<file path="src/rtl/xm23_int_pkg.sv">
// rtl/xm23_int_pkg.sv - shared types and constants for the XM-23 interrupt controller
package xm23_int_pkg;

    localparam int          NDEV_DEF      = 5;
    localparam logic [3:0]  VECT_BASE_DEF = 4'd8;
    localparam logic [14:0] DEF_PRI_DEF   = 15'o76543;

    typedef enum logic [2:0] {
        TMR = 3'd0,
        KB  = 3'd1,
        SCR = 3'd2,
        TL  = 3'd3,
        PB  = 3'd4
    } dev_idx_e;

    typedef enum logic {
        IDLE = 1'b0,
        REQ  = 1'b1
    } state_e;

    typedef enum logic [2:0] {
        PRI0 = 3'd0,
        PRI1 = 3'd1,
        PRI2 = 3'd2,
        PRI3 = 3'd3,
        PRI4 = 3'd4,
        PEND = 3'd5,
        OVF  = 3'd6,
        RSVD = 3'd7
    } cfg_addr_e;

endpackage

</file>
<file path="src/rtl/xm23_int_ctrl_if.sv">
// rtl/xm23_int_ctrl_if.sv - interrupt handshake and config register bus
// slave : controller side (drives int_req/int_vect/int_pri/cfg_rdata)
// master: CPU side (drives int_ack and the config strobes/address/data)
interface xm23_int_ctrl_if;
    logic       int_req;
    logic [3:0] int_vect;
    logic [2:0] int_pri;
    logic       int_ack;
    logic       cfg_we;
    logic       cfg_re;
    logic [2:0] cfg_addr;
    logic [7:0] cfg_wdata;
    logic [7:0] cfg_rdata;

    modport slave (
        input  int_ack, cfg_we, cfg_re, cfg_addr, cfg_wdata,
        output int_req, int_vect, int_pri, cfg_rdata
    );

    modport master (
        output int_ack, cfg_we, cfg_re, cfg_addr, cfg_wdata,
        input  int_req, int_vect, int_pri, cfg_rdata
    );
endinterface

</file>
<file path="src/rtl/int_prio_arb.sv">
// rtl/int_prio_arb.sv - combinational highest-priority picker, lowest index wins ties
// in : elig (eligible mask), pri (3 bits per source, source 0 in [2:0])
// out: any (some source eligible), win_idx, win_pri
module int_prio_arb #(
    parameter int NDEV = 5
) (
    input  logic [NDEV-1:0]   elig,
    input  logic [3*NDEV-1:0] pri,
    output logic              any,
    output logic [2:0]        win_idx,
    output logic [2:0]        win_pri
);
    always_comb begin
        any     = 1'b0;
        win_idx = 3'd0;
        win_pri = 3'd0;
        // Strict '>' keeps the earlier (lower) index on equal priority.
        for (int i = 0; i < NDEV; i++) begin
            if (elig[i] && (!any || (pri[3*i +: 3] > win_pri))) begin
                any     = 1'b1;
                win_idx = 3'(i);
                win_pri = pri[3*i +: 3];
            end
        end
    end
endmodule

</file>
<file path="src/rtl/xm23_int_ctrl.sv">
// rtl/xm23_int_ctrl.sv - priority interrupt controller for the XM-23 CPU
// Clock/Reset_n : clock, synchronous active-low reset
// dev_req/dev_ie: per-device request levels and interrupt enables
// cpu_pri       : current CPU priority
// bus           : interrupt handshake and config register port
module xm23_int_ctrl
    import xm23_int_pkg::*;
#(
    parameter int          NDEV      = NDEV_DEF,
    parameter logic [3:0]  VECT_BASE = VECT_BASE_DEF,
    parameter logic [14:0] DEF_PRI   = DEF_PRI_DEF
) (
    input  logic            Clock,
    input  logic            Reset_n,
    input  logic [NDEV-1:0] dev_req,
    input  logic [NDEV-1:0] dev_ie,
    input  logic [2:0]      cpu_pri,
    xm23_int_ctrl_if.slave  bus
);
    logic [NDEV-1:0]   dev_req_q;
    logic [NDEV-1:0]   pend;
    logic [NDEV-1:0]   ovf;
    logic [3*NDEV-1:0] pri;
    state_e            state;
    logic [2:0]        win_idx;

    logic [NDEV-1:0]   edge_v;
    logic [NDEV-1:0]   elig;
    logic [NDEV-1:0]   ack_clr;
    logic [NDEV-1:0]   pend_w1c;
    logic [NDEV-1:0]   ovf_w1c;
    logic [7:0]        rd_data;
    logic              arb_any;
    logic [2:0]        arb_idx;
    logic [2:0]        arb_pri;

    always_comb begin
        edge_v = dev_req & ~dev_req_q;
        for (int i = 0; i < NDEV; i++) begin
            elig[i] = pend[i] & dev_ie[i] & (pri[3*i +: 3] > cpu_pri);
        end
        ack_clr = '0;
        if (state == REQ && bus.int_ack) begin
            ack_clr[win_idx] = 1'b1;
        end
        pend_w1c = (bus.cfg_we && bus.cfg_addr == PEND) ? bus.cfg_wdata[NDEV-1:0] : '0;
        ovf_w1c  = (bus.cfg_we && bus.cfg_addr == OVF)  ? bus.cfg_wdata[NDEV-1:0] : '0;
    end

    // Read mux sees pre-write state, so a same-cycle write is not visible.
    always_comb begin
        rd_data = 8'd0;
        for (int i = 0; i < NDEV; i++) begin
            if (bus.cfg_addr == 3'(i)) begin
                rd_data = {ovf[i], pend[i], 3'b000, pri[3*i +: 3]};
            end
        end
        if (bus.cfg_addr == PEND) rd_data = 8'(pend);
        if (bus.cfg_addr == OVF)  rd_data = 8'(ovf);
    end

    int_prio_arb #(.NDEV(NDEV)) u_arb (
        .elig    (elig),
        .pri     (pri),
        .any     (arb_any),
        .win_idx (arb_idx),
        .win_pri (arb_pri)
    );

    // A new edge always wins over ack/W1C clearing the same bit; overflow
    // only counts when the bit was pending and is not being cleared now.
    always_ff @(posedge Clock) begin
        // Tracking dev_req through reset means a level already high at
        // release is not mistaken for a fresh edge.
        dev_req_q <= dev_req;
        if (!Reset_n) begin
            pend          <= '0;
            ovf           <= '0;
            pri           <= DEF_PRI[3*NDEV-1:0];
            bus.cfg_rdata <= 8'd0;
        end else begin
            pend <= (pend & ~(ack_clr | pend_w1c)) | edge_v;
            ovf  <= (ovf & ~ovf_w1c) | (edge_v & pend & ~(ack_clr | pend_w1c));
            for (int i = 0; i < NDEV; i++) begin
                if (bus.cfg_we && bus.cfg_addr == 3'(i)) begin
                    pri[3*i +: 3] <= bus.cfg_wdata[2:0];
                end
            end
            if (bus.cfg_re) begin
                bus.cfg_rdata <= rd_data;
            end
        end
    end

    always_ff @(posedge Clock) begin
        if (!Reset_n) begin
            state        <= IDLE;
            win_idx      <= 3'd0;
            bus.int_req  <= 1'b0;
            bus.int_vect <= 4'd0;
            bus.int_pri  <= 3'd0;
        end else begin
            case (state)
                IDLE: begin
                    if (arb_any) begin
                        state        <= REQ;
                        win_idx      <= arb_idx;
                        bus.int_req  <= 1'b1;
                        bus.int_vect <= VECT_BASE + {1'b0, arb_idx};
                        bus.int_pri  <= arb_pri;
                    end
                end
                REQ: begin
                    // Presented vector stays frozen; only ack or loss of the
                    // winner's pend/enable ends the request.
                    if (bus.int_ack || !pend[win_idx] || !dev_ie[win_idx]) begin
                        state       <= IDLE;
                        bus.int_req <= 1'b0;
                    end
                end
                default: begin
                    state       <= IDLE;
                    bus.int_req <= 1'b0;
                end
            endcase
        end
    end
endmodule

</file>
<file path="src/flat_wrapper.sv">
// flat-port wrapper written by rule: the top's interface ports become plain ports
module xm23_int_ctrl_flat import xm23_int_pkg::*;
#(
    parameter int          NDEV      = NDEV_DEF,
    parameter logic [3:0]  VECT_BASE = VECT_BASE_DEF,
    parameter logic [14:0] DEF_PRI   = DEF_PRI_DEF
)
  (Clock, Reset_n, dev_req, dev_ie, cpu_pri, bus_int_ack, bus_cfg_we, bus_cfg_re, bus_cfg_addr, bus_cfg_wdata, bus_int_req, bus_int_vect, bus_int_pri, bus_cfg_rdata);
  xm23_int_ctrl_if bus_i ();
  input  logic Clock;
  input  logic Reset_n;
  input  logic [NDEV-1:0] dev_req;
  input  logic [NDEV-1:0] dev_ie;
  input  logic [2:0] cpu_pri;
  input wire logic [$bits(bus_i.int_ack)-1:0] bus_int_ack;
  input wire logic [$bits(bus_i.cfg_we)-1:0] bus_cfg_we;
  input wire logic [$bits(bus_i.cfg_re)-1:0] bus_cfg_re;
  input wire logic [$bits(bus_i.cfg_addr)-1:0] bus_cfg_addr;
  input wire logic [$bits(bus_i.cfg_wdata)-1:0] bus_cfg_wdata;
  output wire logic [$bits(bus_i.int_req)-1:0] bus_int_req;
  output wire logic [$bits(bus_i.int_vect)-1:0] bus_int_vect;
  output wire logic [$bits(bus_i.int_pri)-1:0] bus_int_pri;
  output wire logic [$bits(bus_i.cfg_rdata)-1:0] bus_cfg_rdata;
  assign bus_i.int_ack = bus_int_ack;
  assign bus_i.cfg_we = bus_cfg_we;
  assign bus_i.cfg_re = bus_cfg_re;
  assign bus_i.cfg_addr = bus_cfg_addr;
  assign bus_i.cfg_wdata = bus_cfg_wdata;
  assign bus_int_req = bus_i.int_req;
  assign bus_int_vect = bus_i.int_vect;
  assign bus_int_pri = bus_i.int_pri;
  assign bus_cfg_rdata = bus_i.cfg_rdata;
  xm23_int_ctrl #(.NDEV(NDEV), .VECT_BASE(VECT_BASE), .DEF_PRI(DEF_PRI)) u_core (.Clock(Clock), .Reset_n(Reset_n), .dev_req(dev_req), .dev_ie(dev_ie), .cpu_pri(cpu_pri), .bus(bus_i));
endmodule
</file>
<file path="config.mk">
export PLATFORM = asap7
export DESIGN_NAME = xm23_int_ctrl_flat
export DESIGN_NICKNAME = d
export VERILOG_FILES = /design/src/rtl/xm23_int_pkg.sv /design/src/rtl/xm23_int_ctrl_if.sv /design/src/rtl/int_prio_arb.sv /design/src/rtl/xm23_int_ctrl.sv /design/src/flat_wrapper.sv
export SDC_FILE = /design/constraint.sdc
export NUM_CORES = 1
export LEC_CHECK = 0
export ABC_AREA = 1
export BUFFER_PORTS_ARGS = -buffer_cell BUFx3_ASAP7_75t_R
export CORE_MARGIN = 1.2
export CORE_UTILIZATION = 35
export CORNER = WC
export CTS_BUF_LIST = BUFx2_ASAP7_75t_R BUFx4_ASAP7_75t_R BUFx8_ASAP7_75t_R
export DETAILED_ROUTE_END_ITERATION = 10
export GPL_ROUTABILITY_DRIVEN = 0
export HOLD_SLACK_MARGIN = 2.0
export PLACE_DENSITY = 0.53
export SLEW_MARGIN = 20
export SYNTH_ARGS = -nofsm -noshare
export SYNTH_HDL_FRONTEND = slang
export SYNTH_SLANG_ARGS = --single-unit
</file>
<file path="constraint.sdc">
# times in ps, capacitances in fF
create_clock -name Clock -period 1820 [get_ports Clock]
set_clock_uncertainty 10 [all_clocks]
set_input_delay 182 -clock Clock [delete_from_list [all_inputs] [get_ports Clock]]
set_output_delay 182 -clock Clock [all_outputs]
set_load 3 [all_outputs]
</file>
==> metrics.csv, run 1 <==
metric,value,unit
outcome,"complete, no violations",
first_iter_violations,31,
power_frac_comb,0.285,
dieWidth,14.6,um
cts_tree,built,
clockBufferDepth,2,
port_buffers,40,
synth.avg_cell_area,0.113,um^2
drc_errors,0,
core_area,144,um^2
grt_pass1_vias,3755,
cts_resized,0,
clock-sinks,46,
netlist_area,52.0,um^2
worstMarginPinSlew,230,ps
cap_violations,0,
final_max_slew_viol_count,0,
hold_viol,0,
startpoint_type,flip-flop,
dr.pass1.iters,4,
max_freq,0.978,GHz
routed_via_density,6.97,
h-tree-depth,2,
routedWlPerCell,2.04,um
fp-row-count,44,
yosysUniqueCellTypes,27,
finalSetupViolCount,0,
fin_nets,516,
r2r-start,u_core.pri[1],
root_buffer,BUFx4,
drt_wl_total,1180,um
multiInputGateArea,32.9,um^2
worst_hold_path.num_cells,1,
area_delta_synth_final,9.96,%
finalCritPeriodShare,0.562,
end_kind,flip-flop,
r2r_setup_slack,797,ps
num-fill-cells,760,
cts_hold_buf,0,
pin_count,45,
antenna_left,0,
critPathRequiredTime,1869,ps
cts_made_buffers,5,
ys_seq_elements,46,
yosysSeqAreaShare,0.258,
rsz0062_at_grt,no,
yosysTopAreaCellShare,0.258,
vias,4012,
p_int,35.9,uW
power.density,953,nW/um^2
grt-ovfl-total,0,
hold_end,u_core.dev_req_q[2],
ys_async_sr_fraction,0,
power.clock.fraction,0.235,
grt_usage,0.0685,
p_leak,0.682,uW
switchingPower,17.9,uW
p_seq_frac,0.480,
placed_area,56.4,um^2
min_path_type,in -> reg,
final_area,57.2,um^2
grt_max_degree,26,
arrival,1072,ps
grt_pass1_wl,1890,um
ys_top_cells_by_area,"DFFHQNx1, AOI21x1, OAI21x1",
crit_fanout,9,
clk_latency,86,ps
regToRegEndpoint,u_core.win_idx[1],
fin_crit,1023,ps
clk_pin_slew_worst_paths,46,ps
die_h,14.6,um
dpl.hpwl,943,um
criticalPathCategory,reg -> reg,
cts_setup_buffers,0,
yosys_warnings,1,
r2r_cells,22,
hp-start,dev_req[2],
initial_core_util,0.362,
drive_above_1_share,0.240,
die_area,213,um^2
setup_tns,0,ps
synth_top_area_cell,DFFHQNx1,
ys.flop_type,DFFHQNx1,
synth_nets,489,
slew_headroom,0.282,
num_antenna_cells,0,
ir_drop,0.314,mV
regArea,13.4,um^2
synth_cells,460,
swShare,0.329,
kinds of logic after synthesis:
logic type,after synthesis,synth area share
buffers and inverters,109,0.108
AOI/OAI and AO/OA,161,0.351
other,1,0.000842
and+or+nand+nor,143,0.282
DFF,46,0.258
through the flow:
step                power (uW)   util  setup slack, ps  hold WS [ps]  cells
floorplan                 39.2      -              842          85.2    460
global placement          42.6  0.392              713          89.3    568
detailed placement        42.7  0.392              712          90.2    568
CTS                       54.9  0.398              800          80.9    576
global route              56.3  0.398              752          78.6    576
finish                    54.5  0.398              797          82.1    576
sequential cells by signal, indices dropped and copies added (netlist names):
name	flops
u_core.pri	15
u_core.bus.cfg_rdata	7
u_core.dev_req_q	5
u_core.ovf	5
u_core.pend	5
u_core.bus.int_pri	3
u_core.bus.int_vect	2
u_core.win_idx	2
u_core.bus.int_req	1
u_core.state	1
power by group through the flow:
| stage | combinational (uW) | clock [uW] | sequential (uW) |
|---|---|---|---|
| 2_1_floorplan | 12.5 | 0 | 26.8 |
| 3_3_place_gp | 15.5 | 0 | 27.1 |
| 3_5_place_dp | 15.6 | 0 | 27.1 |
| 4_1_cts | 15.6 | 13.1 | 26.1 |
| 5_1_grt | 16.4 | 13.7 | 26.2 |
| 6_report | 15.5 | 12.8 | 26.1 |
cell type report:
type | count | share of cell area
clock buffer | 5 | 0.00893
timing repair buffer | 40 | 0.0612
inverter | 89 | 0.0694
tap | 88 | 0.0449
sequential | 46 | 0.235
tie | 1 | 0.000765
multi-input combinational | 304 | 0.576
clock inverter | 3 | 0.00434
worst max-delay path, stage by stage (launching register included):
cell and delay (ps):
DFFHQNx1 133, NAND2x2 40, AND2x2 36, OAI21x1 38, AOI211x1 42, AOI21x1 63, AOI21x1 54, INVx1 38
NAND2x1 28, OAI21x1 24, OAI21x1 87, NAND3x1 41, AOI21x1 28, NOR2x1 27, OAI21x1 68, NAND3x1 39
NAND2x1 34, OAI21x1 28, INVx2 18, OAI21x1 35, NAND2x2 36, NAND3x1 22, AOI21x1 21
layer usage:
layer | vias to the layer above | wire length [um] | share of wire | GRT usage
M4 | 27 | 66 | 0.056 | 0.0166
M6 | 0 | 0 | 0 | 0
M5 | 0 | 29 | 0.025 | 0.0159
M7 | - | 0 | 0 | 0
M2 | 2238 | 506 | 0.43 | 0.160
M3 | 146 | 572 | 0.49 | 0.139
M1 | 1601 | - | - | -
cell usage after synthesis, types with 7 or more instances:
cell type	number
OAI21x1	35
INVx1	84
AO21x1	19
DFFHQNx1	46
NOR2x1	30
NOR3x1	12
AOI21x1	44
NAND2x1	28
BUFx2	17
OA211x2	16
OA21x2	25
AO32x1	8
AND3x1	23
AO221x1	7
NAND3x1	14
AND2x2	19
OR3x1	11
worst max path at each step:
stage          slack [ps]                end     startpoint  depth (start not counted)
2_1_floorplan         842  u_core.win_idx[0]     cpu_pri[2]                         24
5_1_grt               752  u_core.win_idx[0]  u_core.pri[1]                         22
4_1_cts               800  u_core.win_idx[1]  u_core.pri[1]                         22
6_report              797  u_core.win_idx[1]  u_core.pri[1]                         22
3_5_place_dp          712  u_core.win_idx[1]     cpu_pri[2]                         24
3_3_place_gp          713  u_core.win_idx[1]     cpu_pri[2]                         24
cell usage in the layout (no fill, tap or decap), drive strengths merged:
cell and count:
AO21 19, AND3 23, OAI21 35, AND2 19, DFFHQN 46, OA21 25, AO221 7, AND5 1
AOI211 1, NOR2 30, AO32 8, NAND3 14, AO22 5, OAI22 1, OR3 11, OA211 16
NOR3 12, INV 92, AND4 1, TIELO 1, BUF 45, NAND2 32, AOI21 44
Power figures use the tool's default switching activity.
==> run 2, diff against run 1 <==
==> constraint.sdc (replaced) <==
# times in ps, capacitances in fF
create_clock -name Clock -period 990 [get_ports Clock]
set_clock_uncertainty 10 [all_clocks]
set_input_delay 99 -clock Clock [delete_from_list [all_inputs] [get_ports Clock]]
set_output_delay 99 -clock Clock [all_outputs]
set_load 3 [all_outputs]
==> run 2 against run 1 <==
Against the previous run:
- clock-buffer cell count rose by 1
- final cell count is 4.2% higher
- via count is 0.25% lower
- routed wire length fell by 0.51%
==> metrics.csv, run 2 (synthesis gave the netlist of run 1 again) <==
metric,value,unit,change
arrival,994,ps,was 1072 ps
final_max_slew_viol_count,0,,unchanged
regMostFlops,u_core.pri,,unchanged
dr.pass1.iters,4,,unchanged
min_path_type,in -> reg,,unchanged
num_antenna_cells,0,,unchanged
ir_drop,0.671,mV,was 0.314 mV
r2r_cells,24,,was 22
p_leak,0.725,uW,was 0.682 uW
finalSetupViolCount,0,,unchanged
cts_resized,0,,unchanged
multiInputGateArea,32.9,um^2,unchanged
end_kind,flip-flop,,unchanged
p_seq_frac,0.470,,was 0.480
wl_m4,76,um,was 66 um
num-fill-cells,752,,was 760
outcome,"complete, no violations",,unchanged
cts_made_buffers,5,,unchanged
worstMarginPinSlew,233,ps,was 230 ps
final_common_cell,INVx1,,unchanged
criticalPathCategory,reg -> reg,,unchanged
power.density,1720,nW/um^2,was 953 nW/um^2
routed_via_density,6.67,,was 6.97
placed_area,57.9,um^2,was 56.4 um^2
setup_tns,0,ps,unchanged
drive_above_1_share,0.275,,was 0.240
area_delta_synth_final,13.6,%,was 9.96%
grt_util_m2,0.158,,was 0.160
drt_wl_total,1170,um,was 1180 um
regToRegEndpoint,u_core.win_idx[1],,unchanged
cts_tree,built,,unchanged
swShare,0.317,,was 0.329
grt_util_m4,0.0173,,was 0.0166
grt_pass1_wl,1880,um,was 1890 um
port_buffers,40,,unchanged
clk_latency,85,ps,was 86 ps
max_freq,1.08,GHz,was 0.978 GHz
grt-busiest-layer,M2,,unchanged
grt_pass1_vias,3856,,"was 3,755"
grt-ovfl-total,0,,unchanged
startpoint_type,flip-flop,,unchanged
dieWidth,14.6,um,unchanged
crit_fanout,9,,unchanged
root_buffer,BUFx4,,unchanged
clockBufferDepth,2,,unchanged
wl_m3,576,um,was 572 um
m2Wirelength,489,um,was 506 um
r2r-start,u_core.pri[2],,was u_core.pri[1]
vias,4002,,"was 4,012"
fp-row-count,44,,unchanged
h-tree-depth,2,,unchanged
die_h,14.6,um,unchanged
core_area,144,um^2,unchanged
die_area,213,um^2,unchanged
use_m3,0.141,,was 0.139
grt_usage,0.0686,,was 0.0685
antenna_left,0,,unchanged
first_iter_violations,77,,was 31
grt_max_degree,26,,unchanged
crit_path_start,u_core.pri[2],,was u_core.pri[1]
cts_setup_buffers,0,,unchanged
endpoint,u_core.win_idx[1],,unchanged
p_int,68.8,uW,was 35.9 uW
switchingPower,32.3,uW,was 17.9 uW
finalPower,102,uW,was 54.5 uW
hp-start,dev_req[4],,was dev_req[2]
rsz0062_at_grt,no,,unchanged
top_regs,"u_core.pri x15, u_core.bus.cfg_rdata x7",,unchanged
fin_nets,540,,was 516
finalCritPeriodShare,0.935,,was 0.562
power_frac_comb,0.286,,was 0.285
r2r_setup_slack,64,ps,was 797 ps
routedWlPerCell,1.95,um,was 2.04 um
largest_reg_flops,15,,unchanged
hold_viol,0,,unchanged
critPathRequiredTime,1058,ps,was 1869 ps
dpl.hpwl,957,um,was 943 um
drc_errors,0,,unchanged
initial_core_util,0.362,,unchanged
slew_headroom,0.270,,was 0.282
cap_violations,0,,unchanged
clk_pin_slew_worst_paths,41,ps,was 46 ps
cts_hold_buf,5,,was 0
final_cell_mix,"INVx1, DFFHQNx1, AOI21x1",,unchanged
pin_count,45,,unchanged
regArea,13.4,um^2,unchanged
power.clock.fraction,0.244,,was 0.235
clock-sinks,46,,unchanged
fin_crit,926,ps,was 1023 ps
final_area,59.1,um^2,was 57.2 um^2
## run 2: changes by cell type in the layout (fill, tap and decap cells not counted), sizes merged
cell,change
BUF,+25
INV,-1
## run 2: cell type report
class | count | area share
Tie cell | 1 | 0.000741
Clock inverter | 2 | 0.00247
Tap cell | 88 | 0.0434
Timing Repair Buffer | 64 | 0.0903
Inverter | 89 | 0.0671
Sequential cell | 46 | 0.227
Clock buffer | 6 | 0.0116
Multi-Input combinational cell | 304 | 0.557
## run 2: worst min-delay path by stage
stage / end / slack [ps] / cells after the start
final: u_core.dev_req_q[4] / 27 / 2
after floorplan: u_core.dev_req_q[0] / 73 / 0
after detailed placement: u_core.ovf[4] / 90 / 2
after global placement: u_core.ovf[4] / 89 / 2
after global routing: u_core.dev_req_q[4] / 23 / 2
after CTS: u_core.dev_req_q[4] / 25 / 2
## run 2: power groups by stage
| stage | sequential (uW) | combinational [uW] | clock (uW) |
|---|---|---|---|
| floorplan | 49.1 | 22.5 | 0 |
| global placement | 49.6 | 28.8 | 0 |
| detailed placement | 49.7 | 28.9 | 0 |
| CTS | 47.9 | 29.3 | 25.2 |
| global route | 48.0 | 30.7 | 26.5 |
| finish | 47.9 | 29.1 | 24.9 |
## run 2: layer usage
| metal | up-vias | part of all wire |
|---|---|---|
| M1 | 1649 | - |
| M2 | 2162 | 0.42 |
| M3 | 167 | 0.49 |
| M4 | 24 | 0.065 |
| M5 | 0 | 0.022 |
| M6 | 0 | 0 |
| M7 | - | 0 |
## run 2: stage by stage
stage | util | hold slack [ps] | setup WS, ps | instances
2_1_floorplan | - | 73.0 | 94.6 | 460
3_3_place_gp | 0.403 | 88.8 | 63.2 | 587
3_5_place_dp | 0.403 | 90.1 | 59.8 | 587
4_1_cts | 0.411 | 25.2 | 61.6 | 600
5_1_grt | 0.411 | 22.7 | 9.28 | 600
6_report | 0.411 | 26.8 | 64.1 | 600
## run 2: worst max-delay path: stages, from the launching register on
cell and delay, ps:
DFFHQNx1 120, NAND2x2 37, INVx1 20, NOR2x1 21, OAI21x1 37, AOI211x1 40, AOI21x1 48, AOI21x1 47
INVx1 35, NAND2x1 28, OAI21x1 25, OAI21x1 24, BUFx6f 38, NAND3x1 24, AOI21x1 25, NOR2x1 27
OAI21x1 55, BUFx2 54, NAND3x1 22, AOI21x1 25, NOR2x1 26, OAI21x1 48, NAND2x2 33, NAND3x1 27
AOI21x1 18
==> run 3, diff against run 2 <==
--- a/config.mk
+++ b/config.mk
@@ -14,7 +14,6 @@
 export DETAILED_ROUTE_END_ITERATION = 10
 export GPL_ROUTABILITY_DRIVEN = 0
 export HOLD_SLACK_MARGIN = 2.0
-export PLACE_DENSITY = 0.53
 export SLEW_MARGIN = 20
 export SYNTH_ARGS = -nofsm -noshare
 export SYNTH_HDL_FRONTEND = slang
==> run 3 against run 2 <==
Against the previous run:
- routed wire length is 3.2% lower
- core utilization is 0.27 points lower
- sequential share of layout area up 0.15 points
- global-route usage fell by 0.15 points
- largest cell class unchanged
==> metrics.csv, run 3 (synthesis gave the netlist of run 1 again) <==
metric,value,unit,change
outcome,"complete, no violations",,unchanged
grt_pass1_vias,3846,,"was 3,856"
cts_made_buffers,5,,unchanged
num_antenna_cells,0,,unchanged
r2r-start,u_core.pri[0],,was u_core.pri[2]
core_area,144,um^2,unchanged
r2r_cells,23,,was 24
final_max_slew_viol_count,0,,unchanged
root_buffer,BUFx4,,unchanged
cts_tree,built,,unchanged
finalSetupViolCount,0,,unchanged
rsz0062_at_grt,no,,unchanged
regMostFlops,u_core.pri,,unchanged
end_kind,flip-flop,,unchanged
ir_drop,0.655,mV,was 0.671 mV
dieWidth,14.6,um,unchanged
drt_wl_total,1130,um,was 1170 um
criticalPathCategory,reg -> reg,,unchanged
cap_violations,0,,unchanged
slew_headroom,0.284,,was 0.270
h-tree-depth,2,,unchanged
clk_latency,86,ps,was 85 ps
routed_via_density,6.78,,was 6.67
fin_nets,535,,was 540
initial_core_util,0.362,,unchanged
min_path_type,in -> reg,,unchanged
setup_tns,0,ps,unchanged
routedWlPerCell,1.90,um,was 1.95 um
dr.pass1.iters,4,,unchanged
pin_count,45,,unchanged
critPathRequiredTime,1058,ps,about the same
grt_pass1_wl,1850,um,was 1880 um
grt-ovfl-total,0,,unchanged
r2r_setup_slack,43,ps,was 64 ps
top_regs,"u_core.pri x15, u_core.bus.cfg_rdata x7",,unchanged
clk_pin_slew_worst_paths,43,ps,was 41 ps
worst_hold_path.num_cells,2,,unchanged
max_freq,1.06,GHz,was 1.08 GHz
final_common_cell,INVx1,,unchanged
port_buffers,40,,unchanged
fp-row-count,44,,unchanged
crit_fanout,6,,was 9
dpl.hpwl,928,um,was 957 um
antenna_left,0,,unchanged
drc_errors,0,,unchanged
holdWs,26.0,ps,was 26.8 ps
power.density,1720,nW/um^2,about the same
startpoint_type,flip-flop,,unchanged
die_area,213,um^2,unchanged
area_delta_synth_final,12.9,%,was 13.6%
fin_crit,947,ps,was 926 ps
final_cell_mix,"INVx1, DFFHQNx1, AOI21x1",,unchanged
finalCritPeriodShare,0.957,,was 0.935
hold_end,u_core.dev_req_q[4],,unchanged
grt_max_degree,26,,unchanged
die_h,14.6,um,unchanged
largest_reg_flops,15,,unchanged
regToRegEndpoint,u_core.win_idx[1],,unchanged
drive_above_1_share,0.268,,was 0.275
arrival,1015,ps,was 994 ps
vias,4034,,"was 4,002"
p_leak,0.716,uW,was 0.725 uW
first_iter_violations,86,,was 77
clock-sinks,46,,unchanged
worstMarginPinSlew,229,ps,was 233 ps
hp-start,dev_req[4],,unchanged
clockBufferDepth,2,,unchanged
grt_usage,0.0671,,was 0.0686
hold_viol,0,,unchanged
[run 3: area by class of cell]
| type | count | area, um^2 |
|---|---|---|
| fill | 745 | 85.0 |
| multi-input combinational | 304 | 32.9 |
| sequential | 46 | 13.4 |
| timing repair buffer | 59 | 4.96 |
| inverter | 89 | 3.97 |
| tap | 88 | 2.57 |
| clock buffer | 5 | 0.510 |
| clock inverter | 3 | 0.306 |
| tie | 1 | 0.0437 |
[run 3: worst max path at each step]
stage / from / end / slack [ps] / depth (start not counted)
detailed placement: cpu_pri[2] / u_core.win_idx[1] / 13 / 24
floorplan: cpu_pri[2] / u_core.win_idx[0] / 95 / 24
finish: u_core.pri[0] / u_core.win_idx[1] / 43 / 23
CTS: u_core.pri[2] / u_core.win_idx[1] / 20 / 23
global placement: cpu_pri[2] / u_core.win_idx[1] / 24 / 24
global route: u_core.pend[0] / u_core.win_idx[0] / 0.4 / 24
[run 3: what timing repair did]
action | in CTS | in global routing
setup buffers | 0 | 4
hold buffers | 5 | 0
gates resized for setup | 0 | 0
endpoints found under the setup margin | 0 | 5
hold endpoints to repair | 5 | 0
[run 3: report_power, final]
group	leakage (uW)	internal [uW]	total [uW]	switching (uW)
registers	0.132	45.9	47.9	1.84
clock network	0.0136	8.77	24.4	15.7
logic	0.570	12.2	28.7	15.9
total	0.716	66.9	101	33.4
[run 3: layer usage]
layer	GRT usage	wire length (um)
M7	0	0
M6	0	0
M5	0.0175	33
M4	0.0177	73
M3	0.135	555
M2	0.154	470
[run 3: per-stage QoR]
step / power [uW] / worst slack (ps) / cell area, um^2 / util / cells
CTS: 102 / 20.1 / 58.3 / 0.406 / 591
global placement: 77.9 / 23.6 / 57.1 / 0.398 / 578
finish: 101 / 43.0 / 58.7 / 0.408 / 595
global route: 105 / 0.394 / 58.7 / 0.408 / 595
detailed placement: 78.1 / 13.1 / 57.1 / 0.398 / 578
floorplan: 71.6 / 94.6 / 52.0 / - / 460
[run 3: critical path, stage by stage (launching register included)]
cell	delay, ps
DFFHQNx1	109
NOR2x1	38
AND2x2	38
OAI21x1	52
AOI211x1	45
AOI21x1	31
BUFx2	54
NAND3x1	21
NAND2x1	38
AOI21x1	23
AOI21x1	60
BUFx2	60
NOR3x1	23
OAI21x1	26
NAND2x1	21
AOI21x1	31
BUFx2	50
OAI21x1	26
AOI21x1	24
NOR2x1	27
OAI21x1	48
NAND2x2	33
NAND3x1	28
AOI21x1	18
